==> src/rtl/stopwatch_pkg.sv <==
// Shared stopwatch constants: system clock rate, standard tick divisors and
// the default timebase counter width.
package stopwatch_pkg;

    localparam int CLK_HZ      = 50_000_000;
    localparam int DIV_2KHZ    = 25_000;
    localparam int DIV_1KHZ    = 50_000;
    localparam int DIV_DISPLAY = 51_600;
    localparam int CNT_W_DEF   = 26;

    // cfg_ch is 3 bits wide, so builds with fewer than 8 channels
    // must reject the unused channel numbers.
    function automatic logic cfg_ch_valid(input logic [2:0] ch, input int num_ch);
        return int'(ch) < num_ch;
    endfunction

endpackage

==> src/rtl/tick_generator_if.sv <==
// Control/status bundle of the multi-channel tick generator: run/clear,
// divisor configuration bus and the per-channel tick/square outputs.
interface tick_generator_if
    import stopwatch_pkg::*;
#(
    parameter int NUM_CH = 2,
    parameter int CNT_W  = CNT_W_DEF
) ();

    logic              run;
    logic              sync_clear;
    logic              cfg_wr;
    logic [2:0]        cfg_ch;
    logic [CNT_W-1:0]  cfg_div;
    logic              cfg_err;
    logic [NUM_CH-1:0] cfg_pend;
    logic [NUM_CH-1:0] tick;
    logic [NUM_CH-1:0] sq;

    modport master (
        output run, sync_clear, cfg_wr, cfg_ch, cfg_div,
        input  cfg_err, cfg_pend, tick, sq
    );

    modport slave (
        input  run, sync_clear, cfg_wr, cfg_ch, cfg_div,
        output cfg_err, cfg_pend, tick, sq
    );

endinterface

==> src/rtl/tick_generator_channel.sv <==
// One timebase channel: wrapping counter, shadowed divisor that is applied
// on the next wrap, registered tick pulse and 50 % square wave.
module tick_channel
    import stopwatch_pkg::*;
#(
    parameter int               CNT_W   = CNT_W_DEF,
    parameter logic [CNT_W-1:0] DIV_RST = CNT_W'(DIV_2KHZ)
) (
    input  logic             clk_50MHz,
    input  logic             rst_n,
    input  logic             run,
    input  logic             sync_clear,
    input  logic             wr_en,
    input  logic [CNT_W-1:0] wr_div,
    output logic             tick,
    output logic             sq,
    output logic             pend
);

    logic [CNT_W-1:0] cnt_q, cnt_d;
    logic [CNT_W-1:0] div_q, div_d;
    logic [CNT_W-1:0] shd_q, shd_d;
    logic             pend_q, pend_d;
    logic             tick_q, tick_d;
    logic             sq_q, sq_d;
    logic             wrap;

    assign wrap = (cnt_q == div_q - CNT_W'(1));

    always_comb begin
        cnt_d  = cnt_q;
        div_d  = div_q;
        shd_d  = shd_q;
        pend_d = pend_q;
        tick_d = 1'b0;
        sq_d   = sq_q;
        if (sync_clear) begin
            // Clear re-phases the channel and adopts the newest divisor at once.
            cnt_d  = '0;
            sq_d   = 1'b0;
            pend_d = 1'b0;
            if (wr_en) begin
                div_d = wr_div;
                shd_d = wr_div;
            end else if (pend_q) begin
                div_d = shd_q;
            end
        end else begin
            if (run) begin
                if (wrap) begin
                    cnt_d  = '0;
                    tick_d = 1'b1;
                    sq_d   = ~sq_q;
                    if (pend_q) begin
                        div_d  = shd_q;
                        pend_d = 1'b0;
                    end
                end else begin
                    cnt_d = cnt_q + CNT_W'(1);
                end
            end
            // A write landing on a wrap edge waits for the following wrap.
            if (wr_en) begin
                shd_d  = wr_div;
                pend_d = 1'b1;
            end
        end
    end

    always_ff @(posedge clk_50MHz or negedge rst_n) begin
        if (!rst_n) begin
            cnt_q  <= '0;
            div_q  <= DIV_RST;
            shd_q  <= DIV_RST;
            pend_q <= 1'b0;
            tick_q <= 1'b0;
            sq_q   <= 1'b0;
        end else begin
            cnt_q  <= cnt_d;
            div_q  <= div_d;
            shd_q  <= shd_d;
            pend_q <= pend_d;
            tick_q <= tick_d;
            sq_q   <= sq_d;
        end
    end

    assign tick = tick_q;
    assign sq   = sq_q;
    assign pend = pend_q;

endmodule

==> src/rtl/tick_generator.sv <==
// Multi-channel stopwatch timebase: decodes divisor writes to NUM_CH
// independent tick channels and flags rejected writes on cfg_err.
module tick_generator
    import stopwatch_pkg::*;
#(
    parameter int                      NUM_CH   = 2,
    parameter int                      CNT_W    = CNT_W_DEF,
    parameter logic [NUM_CH*CNT_W-1:0] DIV_INIT = {CNT_W'(DIV_1KHZ), CNT_W'(DIV_2KHZ)}
) (
    input  logic             clk_50MHz,
    input  logic             rst_n,
    tick_generator_if.slave  bus
);

    logic              div_nz;
    logic              ch_ok;
    logic              cfg_err_q, cfg_err_d;
    logic [NUM_CH-1:0] wr_en;
    logic [NUM_CH-1:0] tick_w;
    logic [NUM_CH-1:0] sq_w;
    logic [NUM_CH-1:0] pend_w;

    assign div_nz = |bus.cfg_div;
    assign ch_ok  = cfg_ch_valid(bus.cfg_ch, NUM_CH);

    always_comb begin
        cfg_err_d = bus.cfg_wr && !(div_nz && ch_ok);
    end

    always_ff @(posedge clk_50MHz or negedge rst_n) begin
        if (!rst_n) begin
            cfg_err_q <= 1'b0;
        end else begin
            cfg_err_q <= cfg_err_d;
        end
    end

    genvar gi;
    generate
        for (gi = 0; gi < NUM_CH; gi++) begin : g_ch
            assign wr_en[gi] = bus.cfg_wr && div_nz && (int'(bus.cfg_ch) == gi);

            tick_channel #(
                .CNT_W   (CNT_W),
                .DIV_RST (DIV_INIT[gi*CNT_W +: CNT_W])
            ) u_ch (
                .clk_50MHz  (clk_50MHz),
                .rst_n      (rst_n),
                .run        (bus.run),
                .sync_clear (bus.sync_clear),
                .wr_en      (wr_en[gi]),
                .wr_div     (bus.cfg_div),
                .tick       (tick_w[gi]),
                .sq         (sq_w[gi]),
                .pend       (pend_w[gi])
            );
        end
    endgenerate

    assign bus.tick     = tick_w;
    assign bus.sq       = sq_w;
    assign bus.cfg_pend = pend_w;
    assign bus.cfg_err  = cfg_err_q;

endmodule

==> src/flat_wrapper.sv <==
// flat-port wrapper written by rule: the top's interface ports become plain ports
module tick_generator_flat import stopwatch_pkg::*;
#(
    parameter int                      NUM_CH   = 2,
    parameter int                      CNT_W    = CNT_W_DEF,
    parameter logic [NUM_CH*CNT_W-1:0] DIV_INIT = {CNT_W'(DIV_1KHZ), CNT_W'(DIV_2KHZ)}
)
  (clk_50MHz, rst_n, bus_run, bus_sync_clear, bus_cfg_wr, bus_cfg_ch, bus_cfg_div, bus_cfg_err, bus_cfg_pend, bus_tick, bus_sq);
  tick_generator_if #(.NUM_CH(NUM_CH), .CNT_W(CNT_W)) bus_i ();
  input  logic clk_50MHz;
  input  logic rst_n;
  input wire logic [$bits(bus_i.run)-1:0] bus_run;
  input wire logic [$bits(bus_i.sync_clear)-1:0] bus_sync_clear;
  input wire logic [$bits(bus_i.cfg_wr)-1:0] bus_cfg_wr;
  input wire logic [$bits(bus_i.cfg_ch)-1:0] bus_cfg_ch;
  input wire logic [$bits(bus_i.cfg_div)-1:0] bus_cfg_div;
  output wire logic [$bits(bus_i.cfg_err)-1:0] bus_cfg_err;
  output wire logic [$bits(bus_i.cfg_pend)-1:0] bus_cfg_pend;
  output wire logic [$bits(bus_i.tick)-1:0] bus_tick;
  output wire logic [$bits(bus_i.sq)-1:0] bus_sq;
  assign bus_i.run = bus_run;
  assign bus_i.sync_clear = bus_sync_clear;
  assign bus_i.cfg_wr = bus_cfg_wr;
  assign bus_i.cfg_ch = bus_cfg_ch;
  assign bus_i.cfg_div = bus_cfg_div;
  assign bus_cfg_err = bus_i.cfg_err;
  assign bus_cfg_pend = bus_i.cfg_pend;
  assign bus_tick = bus_i.tick;
  assign bus_sq = bus_i.sq;
  tick_generator #(.NUM_CH(NUM_CH), .CNT_W(CNT_W), .DIV_INIT(DIV_INIT)) u_core (.clk_50MHz(clk_50MHz), .rst_n(rst_n), .bus(bus_i));
endmodule
==> config.mk <==
export PLATFORM = ihp-sg13g2
export DESIGN_NAME = tick_generator_flat
export DESIGN_NICKNAME = d
export VERILOG_FILES = /design/src/rtl/stopwatch_pkg.sv /design/src/rtl/tick_generator_if.sv /design/src/rtl/tick_generator_channel.sv /design/src/rtl/tick_generator.sv /design/src/flat_wrapper.sv
export SDC_FILE = /design/constraint.sdc
export NUM_CORES = 1
export LEC_CHECK = 0
export BUFFER_PORTS_ARGS = -buffer_cell sg13g2_buf_2
export CAP_MARGIN = 20
export CORE_MARGIN = 24
export CORE_UTILIZATION = 35
export DETAILED_ROUTE_END_ITERATION = 10
export HOLD_SLACK_MARGIN = 0.15
export PLACE_DENSITY_LB_ADDON = 0.25
export SLEW_MARGIN = 20
export SYNTH_ARGS = -nofsm -noshare
export SYNTH_HDL_FRONTEND = slang
export SYNTH_SLANG_ARGS = --single-unit
export TNS_END_PERCENT = 50
==> constraint.sdc <==
create_clock -name clk_50MHz -period 1.85 [get_ports clk_50MHz]
set_input_delay 0.37 -clock clk_50MHz [delete_from_list [all_inputs] [get_ports clk_50MHz]]
set_output_delay 0.37 -clock clk_50MHz [all_outputs]
set_load 0.005 [all_outputs]
# Word level (Yosys, flattened, before mapping)
# Cells that the tools add are included.
dict set report word_totals {
  in_bits 34
  out_inout_bits 7
  elab_cells 78
  reg_bits 163
}
dict set report classes {
  addsub 4
  bitwise 2
  eq_ne 3
  reduce_logical 19
  muxes 36
  magnitude_cmp 1
}
# operator count
set op_table {}
lappend op_table {{2-to-1 mux 26 bit} 16}
lappend op_table {{adder 26 x 1 -> 26 bit (second input constant)} 2}
lappend op_table {{== test 26 bit} 2}
lappend op_table {{subtractor 26 x 1 -> 26 bit (second input constant)} 2}
lappend op_table {{OR reduction 26 bit} 1}
lappend op_table {{2-to-1 mux 1 bit} 20}
lappend op_table {{nonzero test 3 bit} 4}
lappend op_table {{AND reduction 2 bit} 4}
lappend op_table {{nonzero test 2 bit} 3}
lappend op_table {{logical AND 1 bit} 5}
lappend op_table {{== test 3 x 2 -> 1 bit (second input constant)} 1}
lappend op_table {{zero test 3 bit} 1}
lappend op_table {{< comparator 3 x 2 -> 1 bit (second input constant)} 1}
lappend op_table {{NOT 1 bit} 2}
lappend op_table {{zero test 1 bit} 1}

# Logic depth before layout (Yosys ltp)
# Gate-level depths: netlist of run 1.
dict set report depth {
  depth_word 6
  depth_mapped 13
}

# Modules after synthesis
# Synthesis of run 1 repeated with hierarchy kept, for this count alone.
dict set report unflattened {
  cells_unflattened 1015
  hier_area_um2 17334.6
}
# mod area_per_inst_um2 instances cells_per_inst
set by_module_without_submodules {}
lappend by_module_without_submodules {{tick_channel at u_core.g_ch[0].u_ch} 8682.7 1 505}
lappend by_module_without_submodules {{tick_channel at u_core.g_ch[1].u_ch} 8354.4 1 492}
lappend by_module_without_submodules {tick_generator 297.6 1 18}

# Least setup slack after synthesis of run 1
# OpenSTA, ideal clock, no wires.
dict set report synth_path {
  path_type {reg2reg}
  start {register u_core.g_ch[1].u_ch.div_q[0]}
  end {register u_core.g_ch[1].u_ch.sq_q}
  stages_incl_launch_ff 12
  slack_ps -101
  t_arrival_ps 1829
  required_time_ps 1728
  path_cell_list {dfrbpq_1 -> buf_8 -> nor4_2 -> and4_1 -> nand4_1 -> mux2_1 -> nor2_1 -> or4_1 -> buf_2 -> nor4_2 -> buf_8 -> mux2_1}
}
dict set report synth_via {
  elab_chain_cells 4
}
# item line
set synth_rtl {}
lappend synth_rtl {{start, declared} tick_generator_channel.sv:21} ;# logic [CNT_W-1:0] div_q, div_d;
lappend synth_rtl {{start signal, assigned} tick_generator_channel.sv:80} ;# div_q <= div_d;
lappend synth_rtl {{subtractor 26 x 1 -> 26 bit} tick_generator_channel.sv:28} ;# assign wrap = (cnt_q == div_q - CNT_W'(1));
lappend synth_rtl {{== test 26 bit} tick_generator_channel.sv:28}
lappend synth_rtl {{nonzero test 2 bit (no source line)} -}
lappend synth_rtl {{AND reduction 2 bit (no source line)} -}
lappend synth_rtl {{end signal, assigned} tick_generator_channel.sv:84} ;# sq_q <= sq_d;
lappend synth_rtl {{end, declared} tick_generator_channel.sv:25} ;# logic sq_q, sq_d;
# No other way between the ends.
# A chain may end at the register's enable or synchronous reset.

# Worst setup path in the final report of run 1
dict set report layout_path {
  start {register u_core.g_ch[1].u_ch.div_q[0]}
  end {register u_core.g_ch[1].u_ch.div_q[1]}
}
dict set report layout_via {
  elab_chain_cells 4
}
# item line
set layout_rtl {}
lappend layout_rtl {{subtractor 26 x 1 -> 26 bit} tick_generator_channel.sv:28}
lappend layout_rtl {{== test 26 bit} tick_generator_channel.sv:28}
lappend layout_rtl {{nonzero test 2 bit (no source line)} -}
lappend layout_rtl {{AND reduction 2 bit (no source line)} -}
# No other way between the ends.

==> impl_metrics.ini, run 1 <==
[clock_network]
tritoncts = done
cts_made_buffers = 49
h-tree-depth = 5
cts_hold_buf = 0
insertion_delay_ns = 0.38
cts.clk_slew.worst_paths_ns = 0.03
clock-sinks = 163
ctsLongestPathBuffers = 3
cts-root-buf = buf_8

[finish]
nets = 1677
instances_no_fill = 1644
drive_gt1_share_pct = 17.34
areaGrowthSynthToFinish_pct = 23.58
fin_util_pct = 44.15
diodes = 0
final_area_mm2 = 0.02474

[grt]
grt_max_degree = 17
grt_pass1_wl_mm = 71.16
grt_pass1_vias = 10790
grt-ovfl-total = 0
track_usage_pct = 7.417
antenna_found_initial = 0

[route]
first_iter_violations = 597
firstDrtPassIters = 4
ant_nets = 0
drc_errors = 0
num_vias = 10470
drt_wl_total_mm = 46.67
viasPerCell = 6.370
avgRoutedWirePerCell_um = 28.39

[yosys]
ys_ff_latch = 163
synth_cell_types = 33
ys_seq_area_share_pct = 39.90
synth_flop_cell = dfrbpq_1
post-synth-top-count-cell = dfrbpq_1
synth_area_leaders = dfrbpq_1 (40%), mux2_1 (6.8%), nand2_1 (4.7%)
synth_top_area_cell = dfrbpq_1
syn_nets = 1352
synth_top_area_share_pct = 39.90
netlist_area_mm2 = 0.02002
syn_avg_cell_area_um2 = 15.19
yosysWarningCount = 1
netlist_instances = 1318
ys_top_cells_by_count = dfrbpq_1 (163), nand2_1 (129), buf_1 (116)

[sta]
tns_ns = -10.87
skew_ns = 0.007990
timing.fmax_mhz = 487.1
worstMarginPinSlew_ns = 0.3969
drv_fanout = 1
setup_viol = 92
post-route-period-util_pct = 111.0
relSlewSlack_pct = 84.17
setup_ws_ns = -0.2028
hold_violations = 0
hold_ws_ns = 0.1940
final_max_slew_viol_count = 0
period_needed_ns = 2.053
grt_setup_unrepaired = yes

[min_path]
holdPathStages = 3
min_path_type = in -> reg

[placed_design]
globalplace.congestion = 0.4991
dp_worst_setup_slack_ns = -0.2538
numPortBuffers = 40
dpl.hpwl_mm = 36.42
place_area_mm2 = 0.02238
dp_cells = 1573

[worst_setup_path]
critPathLaunchType = register
crit_fanout = 8
endpoint = u_core.g_ch[1].u_ch.div_q[1]
path_class = reg -> reg
crit_start = u_core.g_ch[1].u_ch.div_q[0]
reg2reg_to = u_core.g_ch[1].u_ch.div_q[1]
timing.rr.start = u_core.g_ch[1].u_ch.div_q[0]
worst-r2r-cell-count = 12
crit_path_end_kind = register
r2r_slack_ns = -0.20
arrival_ns = 2.30
cp.required_ns = 2.10

[pwr]
intPower_mw = 8.897
power_density_mw_per_mm2 = 464.6
seq_power_share_pct = 49.5
switching_share_pct = 22.56
power.switching_mw = 2.592
p_leak_nw = 2103
pwr-share-comb_pct = 17.2
ir_worst_vdd_mv = 16.26
clkPwrFrac_pct = 33.3
power_mw = 11.49

[die]
die_w_um = 287.1
core-area_mm2 = 0.05602
ios = 41
die-area_mm2 = 0.08245
die_h_um = 287.1
rows = 62
nWellTaps = 0
initial_core_util_pct = 35.73

[run]
cap_violations = 0

[run_status]
status = complete, but fails checks
violations = fanout limit, setup timing
## kinds of logic (layout without fill, tap and decap cells)
logic type,count (synthesis),count (layout),share of synthesized area (%)
flops,163,163,39.90
compound gates,223,223,11.89
xor+xnor,89,89,6.454
buf+inv,210,536,8.349
simple gates,558,558,26.61
mux,75,75,6.799
## power by group through the flow
stage | registers (mW) | logic, mW | clock network, mW
6_report | 5.69 | 1.97 | 3.83
5_1_grt | 5.74 | 2.21 | 4.01
4_1_cts | 5.69 | 1.93 | 3.86
3_5_place_dp | 5.73 | 1.91 | 0
3_3_place_gp | 5.72 | 1.88 | 0
2_1_floorplan | 5.64 | 1.30 | 0
## per-layer routing
| metal | up-vias | track usage (%) | wire length (um) | part of all wire, % |
|---|---|---|---|---|
| Metal5 | - | 0 | 0 | 0 |
| Metal4 | 0 | 0.2241 | 1338 | 2.9 |
| Metal3 | 177 | 13.15 | 22730 | 49 |
| Metal2 | 4870 | 16.61 | 22600 | 48 |
| Metal1 | 5426 | - | - | - |
## final cells by class
| type | instances | area [um2] |
|---|---|---|
| Fill cell | 3407 | 31290 |
| Multi-Input combinational cell | 945 | 10740 |
| Sequential cell | 163 | 7991 |
| Timing Repair Buffer | 417 | 4124 |
| Clock buffer | 49 | 1504 |
| Inverter | 67 | 364.7 |
| Clock inverter | 3 | 16.33 |
## layout by cell type (no fill, tap or decap), drive strengths merged
master,synthesis,layout
nor4,55,55
a221oi,53,53
dfrbpq,163,163
nor3,71,71
and3,10,10
mux2,75,75
nand3,42,42
nor2,88,88
a21o,5,5
or2,11,11
a22oi,28,28
nor2b,37,37
nand3b,15,15
nand4,39,39
inv,67,70
a21oi,47,47
xor2,50,50
nand2,129,129
nand2b,19,19
or4,5,5
or3,8,8
and4,16,16
xnor2,39,39
and2,13,13
buf,143,466
o21ai,90,90
## worst min-delay path by stage
stage | slack (ns) | end | start
after floorplan | 0.26 | u_core.g_ch[1].u_ch.shd_q[0] | u_core.g_ch[1].u_ch.shd_q[0]
after global placement | 0.27 | u_core.g_ch[1].u_ch.shd_q[21] | u_core.g_ch[1].u_ch.shd_q[21]
after detailed placement | 0.28 | u_core.g_ch[1].u_ch.shd_q[16] | u_core.g_ch[1].u_ch.shd_q[16]
after CTS | 0.15 | u_core.bus.cfg_err | bus_cfg_wr
after global routing | 0.16 | u_core.bus.cfg_err | bus_cfg_wr
final | 0.19 | u_core.bus.cfg_err | bus_cfg_wr
## registers in the layout, indices dropped and copies added (netlist names)
| name | count |
|---|---|
| u_core.g_ch.u_ch.div_q | 52 |
| u_core.g_ch.u_ch.tick | 2 |
| u_core.g_ch.u_ch.pend | 2 |
| u_core.g_ch.u_ch.sq | 2 |
| u_core.g_ch.u_ch.cnt_q | 52 |
| u_core.g_ch.u_ch.shd_q | 52 |
| u_core.bus.cfg_err | 1 |
## timing repair
| item | CTS | global route |
|---|---|---|
| endpoints found under the setup margin | 95 | 109 |
| setup buffers | 4 | 16 |
| resized for setup | 26 | 74 |
| pin swaps | 22 | 49 |
## worst max-delay path, cell delays in order, from the launching register on
cell and delay [ns]:
dfrbpq_2 0.19, or4_1 0.27, buf_2 0.11, nor4_2 0.12, xor2_1 0.14, and3_1 0.12, nand4_1 0.13, or4_1 0.28
buf_2 0.11, buf_8 0.08, buf_1 0.10, nor4_1 0.20, a221oi_1 0.08
Power figures use the tool's default switching activity.
==> run 2: changes to the inputs <==
CORE_UTILIZATION = 30   (was 35)
==> impl_metrics.ini, run 2 (synthesis results as in run 1) <==
[finish]
drive_gt1_share_pct = 15.91
fin_util_pct = 37.21
regArea_mm2 = 0.007987
final_common_cell = buf_1
areaGrowthSynthToFinish_pct = 21.56
multiInputGateArea_mm2 = 0.01062
diodes = 0
nets = 1661
fillers = 4193
final_cell_mix = buf_1 (259), dfrbpq_1 (162), nand2_1 (128), buf_2 (91), o21ai_1 (90)
top_regs = u_core.g_ch.u_ch.cnt_q x52, u_core.g_ch.u_ch.div_q x52, u_core.g_ch.u_ch.shd_q x52
instances_no_fill = 1628

[run]
cap_violations = 0

[clock_network]
h-tree-depth = 5
insertion_delay_ns = 0.38
ctsLongestPathBuffers = 3
clock-sinks = 163
tritoncts = done
cts-root-buf = buf_8
cts_made_buffers = 49
cts.clk_slew.worst_paths_ns = 0.03
cts_hold_buf = 0

[worst_setup_path]
reg2reg_to = u_core.g_ch[1].u_ch.div_q[4]
crit_path_end_kind = register
arrival_ns = 2.24
path_class = reg -> reg
crit_fanout = 8
path_cells = or4_1 -> buf_1 -> nor3_2 -> mux2_1 -> a22oi_1 -> nand4_1 -> or4_1 -> buf_2 -> buf_2 -> nor4_1 -> a221oi_1
worst-r2r-cell-count = 11
crit_slowest_cell = or4_1
critPathLaunchType = register
cp.required_ns = 2.09
timing.rr.start = u_core.g_ch[1].u_ch.div_q[0]
critPathMaxStageDelay_ns = 0.25
r2r_slack_ns = -0.15

[route]
drc_errors = 0
drt_wl_total_mm = 46.99
viasPerCell = 6.431
wl_metal3_mm = 22.97
drt-metal2-wl_mm = 22.97
firstDrtPassIters = 5
first_iter_violations = 551
wl_metal4_mm = 1.048
avgRoutedWirePerCell_um = 28.86
num_vias = 10470
ant_nets = 0

[grt]
grt_pass1_vias = 10860
grt-ovfl-total = 0
grt_pass1_wl_mm = 71.95
grt_max_degree = 17
track_usage_pct = 6.543
antenna_found_initial = 0

[sta]
setup_ws_ns = -0.1505
period_needed_ns = 2.001
setup_viol = 76
relSlewSlack_pct = 82.58
hold_violations = 0
timing.fmax_mhz = 499.9
final_max_slew_viol_count = 0
grt_setup_unrepaired = yes
worstMarginPinSlew_ns = 0.4367
drv_fanout = 1
skew_ns = 0.008364
post-route-period-util_pct = 108.1

[pwr]
p_leak_nw = 2703
power_density_mw_per_mm2 = 469.9
ir_worst_vdd_mv = 8.672

[placed_design]
dp_worst_setup_slack_ns = -0.2120
dp_cells = 1559
numPortBuffers = 40
dpl.hpwl_mm = 37.20
globalplace.congestion = 0.5077

[die]
die_h_um = 306.3
core-area_mm2 = 0.06540
die-area_mm2 = 0.09382
ios = 41
rows = 67
nWellTaps = 0
die_w_um = 306.3
initial_core_util_pct = 30.61

[min_path]
holdPathStages = 3
min_from = bus_cfg_wr
holdPathEnd = u_core.bus.cfg_err
min_path_type = in -> reg

[run_status]
violations = fanout limit, setup timing
status = complete, but fails checks
==> run 2: changes by cell type in the layout (fill, tap and decap cells not counted), sizes merged <==
cell  change
buf      -16
==> run 2: timing repair <==
item | in CTS | in global routing
endpoints found under the setup margin | 94 | 109
setup buffers | 3 | 15
pin swaps | 29 | 28
cloned | 0 | 0
resized for setup | 23 | 44
==> run 2: routing by layer <==
| metal | track usage [%] | vias up | part of all wire [%] |
|---|---|---|---|
| Metal1 | - | 5386 | - |
| Metal2 | 14.73 | 4867 | 49 |
| Metal3 | 11.70 | 215 | 49 |
| Metal4 | 0 | 2 | 2.2 |
| Metal5 | 0 | - | 0.019 |
==> run 2: how the worst max path moves through the flow <==
stage	from	endpoint	slack, ns	depth (start not counted)
4_1_cts	u_core.g_ch[1].u_ch.div_q[1]	u_core.g_ch[1].u_ch.div_q[18]	-0.14	11
5_1_grt	u_core.g_ch[1].u_ch.div_q[1]	u_core.g_ch[1].u_ch.div_q[4]	-0.28	11
3_3_place_gp	u_core.g_ch[1].u_ch.div_q[1]	u_core.g_ch[1].u_ch.div_q[25]	-0.19	11
6_report	u_core.g_ch[1].u_ch.div_q[0]	u_core.g_ch[1].u_ch.div_q[4]	-0.15	11
2_1_floorplan	u_core.g_ch[0].u_ch.div_q[2]	u_core.g_ch[0].u_ch.div_q[10]	-0.03	11
3_5_place_dp	u_core.g_ch[1].u_ch.div_q[1]	u_core.g_ch[1].u_ch.div_q[18]	-0.21	11
==> run 2: critical path: cells and delay by family, from the launching register on <==
kind,cells,cell delay (ns)
AO/OA/AOI/OAI,2,0.16
buffers and inverters,3,0.40
flip-flops,1,0.19
multiplexers,1,0.20
AND/OR/NAND/NOR,5,0.92
==> run 2: power breakdown <==
group | total [mW] | switching [mW] | internal [mW]
Clock | 3.78 | 1.21 | 2.57
Sequential | 5.69 | 0.259 | 5.43
Combinational | 1.96 | 1.08 | 0.884
Total | 11.4 | 2.55 | 8.88
==> run 2: final cells by class <==
class	instances	share of cell area [%]
multi-input cells	945	43.63
repair buffers	401	15.80
clock inverters	3	0.06711
inverters	67	1.499
flip-flops and latches	163	32.82
clock buffers	49	6.182
==> run 2: stage by stage <==
step	setup TNS [ns]	area [um2]	hold WS, ns	power, mW
2_1_floorplan	-0.8382	20070	0.2626	6.941
3_3_place_gp	-8.867	22160	0.2718	7.622
3_5_place_dp	-10.78	22160	0.2752	7.658
4_1_cts	-6.192	23900	0.1507	11.47
5_1_grt	-17.77	24330	0.1533	11.93
6_report	-5.958	24330	0.1888	11.43
==> run 3: changes to the inputs <==
ABC_AREA = 1   (was default)
==> impl_metrics.ini, run 3 <==
[route]
firstDrtPassIters = 4
num_vias = 8724
avgRoutedWirePerCell_um = 22.44
drt_wl_total_mm = 35.93
viasPerCell = 5.449
ant_nets = 0
first_iter_violations = 392
drc_errors = 0

[die]
initial_core_util_pct = 30.65
die_w_um = 287.2
core-area_mm2 = 0.05602
ios = 41
die-area_mm2 = 0.08250
nWellTaps = 0
rows = 62
die_h_um = 287.2

[yosys]
syn_nets = 1244
syn_avg_cell_area_um2 = 14.19
synth_flop_cell = dfrbpq_1
post-synth-top-count-cell = nand2_1
ys_ff_latch = 163
synth_area_leaders = dfrbpq_1 (47%), nand2_1 (9.7%), nand3_1 (6.3%)
synth_cell_types = 27
ys_seq_area_share_pct = 46.51
synth_top_area_cell = dfrbpq_1
netlist_instances = 1210
synth_top_area_share_pct = 46.51
ys_top_cells_by_count = nand2_1 (229), dfrbpq_1 (163), inv_1 (131)
netlist_area_mm2 = 0.01717
yosysWarningCount = 1

[finish]
areaGrowthSynthToFinish_pct = 28.12
fin_util_pct = 39.27
top_regs = u_core.g_ch.u_ch.cnt_q x52, u_core.g_ch.u_ch.div_q x52, u_core.g_ch.u_ch.shd_q x52
drive_gt1_share_pct = 19.99
diodes = 0
final_cell_mix = buf_1 (289), nand2_1 (220), dfrbpq_1 (159), inv_1 (134), nand3_1 (120)
nets = 1632
final_common_cell = buf_1

[grt]
antenna_found_initial = 0
track_usage_pct = 5.850
grt-ovfl-total = 0
grt_max_degree = 17
grt_pass1_vias = 9006
grt_pass1_wl_mm = 56.92

[sta]
final_max_slew_viol_count = 0
grt_setup_unrepaired = yes
hold_ws_ns = 0.2398
drv_fanout = 1
setup_ws_ns = -0.8981
skew_ns = 0.008310
hold_violations = 0
timing.fmax_mhz = 363.9
relSlewSlack_pct = 90.20
period_needed_ns = 2.748
setup_viol = 110
worstMarginPinSlew_ns = 0.2458
post-route-period-util_pct = 148.5

[clock_network]
clock-sinks = 163
tritoncts = done
cts-root-buf = buf_8
cts_made_buffers = 49
insertion_delay_ns = 0.38
h-tree-depth = 5
cts.clk_slew.worst_paths_ns = 0.03
ctsLongestPathBuffers = 3

[placed_design]
numPortBuffers = 40
globalplace.congestion = 0.4493
dpl.hpwl_mm = 28.52

[worst_setup_path]
critPathLaunchType = register
path_class = reg -> reg
cp.required_ns = 2.10
crit_fanout = 8
arrival_ns = 3.00
crit_path_end_kind = register

[pwr]
p_leak_nw = 2238
power_density_mw_per_mm2 = 473.8
ir_worst_vdd_mv = 18.59

[run_status]
violations = fanout limit, setup timing
status = complete, but fails checks

[min_path]
min_path_type = in -> reg

[run]
cap_violations = 0
run 3: cell types whose count changed after synthesis, moves of 32 or more:
cell	previous run	this run
nand2_1	129	229
nand2_2	0	88
nand3_1	42	120
buf_1	116	39
mux2_1	75	0
inv_1	67	131
a221oi_1	53	0
xor2_1	50	6
nor4_1	48	11
nor2b_1	37	5
run 3: cells by family after synthesis:
logic type,after synthesis,share of synthesized area (%)
AOI/OAI and AO/OA,146,7.735
xor gates and xnor gates,47,3.973
buffers and inverters,192,8.549
DFF,163,46.51
and+or+nand+nor,662,33.23
run 3: timing repair:
item,in CTS,in global routing
resized for setup,55,32
hold endpoints to repair,1,0
setup buffers,29,8
hold buffers,1,0
pin swaps,8,2
setup endpoints to repair,110,133
run 3: final cells by class:
| type | instances | area, um2 |
|---|---|---|
| fill | 3638 | 34020 |
| multi-input combinational | 855 | 8050 |
| sequential | 163 | 7992 |
| timing repair buffer | 397 | 3700 |
| clock buffer | 51 | 1519 |
| inverter | 132 | 720.3 |
| clock inverter | 3 | 16.33 |
run 3: worst max-delay path, cell delays in order, from the launching register on:
cell      delay, ns
dfrbpq_2       0.18
nor2_2         0.07
nand4_1        0.14
nor3_2         0.12
nand4_1        0.13
buf_2          0.11
nor3_2         0.10
nand4_1        0.15
buf_1          0.11
nor3_2         0.08
nand4_1        0.13
buf_1          0.11
nor3_2         0.11
nand4_1        0.17
buf_1          0.11
xnor2_1        0.10
nor2_2         0.09
nand3_1        0.15
nand2_2        0.12
nand2_2        0.06
buf_4          0.10
buf_4          0.11
nand2_2        0.04
nand2_2        0.04
run 3: through the flow:
stage | total power [mW] | TNS (ns) | instances | worst slack, ns | cell area (um2)
2_1_floorplan | 6.148 | -65.70 | 1210 | -0.6943 | 17200
3_3_place_gp | 6.568 | -98.93 | 1512 | -1.016 | 19500
3_5_place_dp | 6.592 | -100.32 | 1512 | -1.034 | 19500
4_1_cts | 10.45 | -84.69 | 1594 | -0.9463 | 21670
5_1_grt | 10.81 | -116.40 | 1601 | -1.267 | 22000
6_report | 10.42 | -81.53 | 1601 | -0.8981 | 22000
run 3: path summary, 6_finish.rpt:
| kind | end | cells after the start | slack [ns] | start |
|---|---|---|---|---|
| setup / recovery | u_core.g_ch[0].u_ch.div_q[17] | 23 | -0.90 | u_core.g_ch[0].u_ch.div_q[0] |
| hold / removal | u_core.g_ch[0].u_ch.pend | 4 | 0.24 | bus_cfg_ch[0] |
| setup reg to reg | u_core.g_ch[0].u_ch.div_q[17] | 23 | -0.90 | u_core.g_ch[0].u_ch.div_q[0] |
| hold reg to reg | u_core.g_ch[1].u_ch.shd_q[17] | 2 | 0.29 | u_core.g_ch[1].u_ch.shd_q[17] |
| max in group asynchronous | u_core.g_ch[1].u_ch.div_q[23] | 3 | 0.99 | rst_n |
| min in group asynchronous | u_core.g_ch[1].u_ch.shd_q[22] | 2 | 0.47 | rst_n |
run 3: per-layer routing:
layer	wire [um]	vias to the layer above	track usage, %
Metal5	0	-	0
Metal2	20670	3809	14.95
Metal1	-	4829	-
Metal4	468	0	0
Metal3	14790	86	9.049
run 3: power by group:
| group | switching (mW) | internal (mW) |
|---|---|---|
| logic | 0.655 | 0.559 |
| clock network | 1.21 | 2.58 |
| registers | 0.139 | 5.28 |
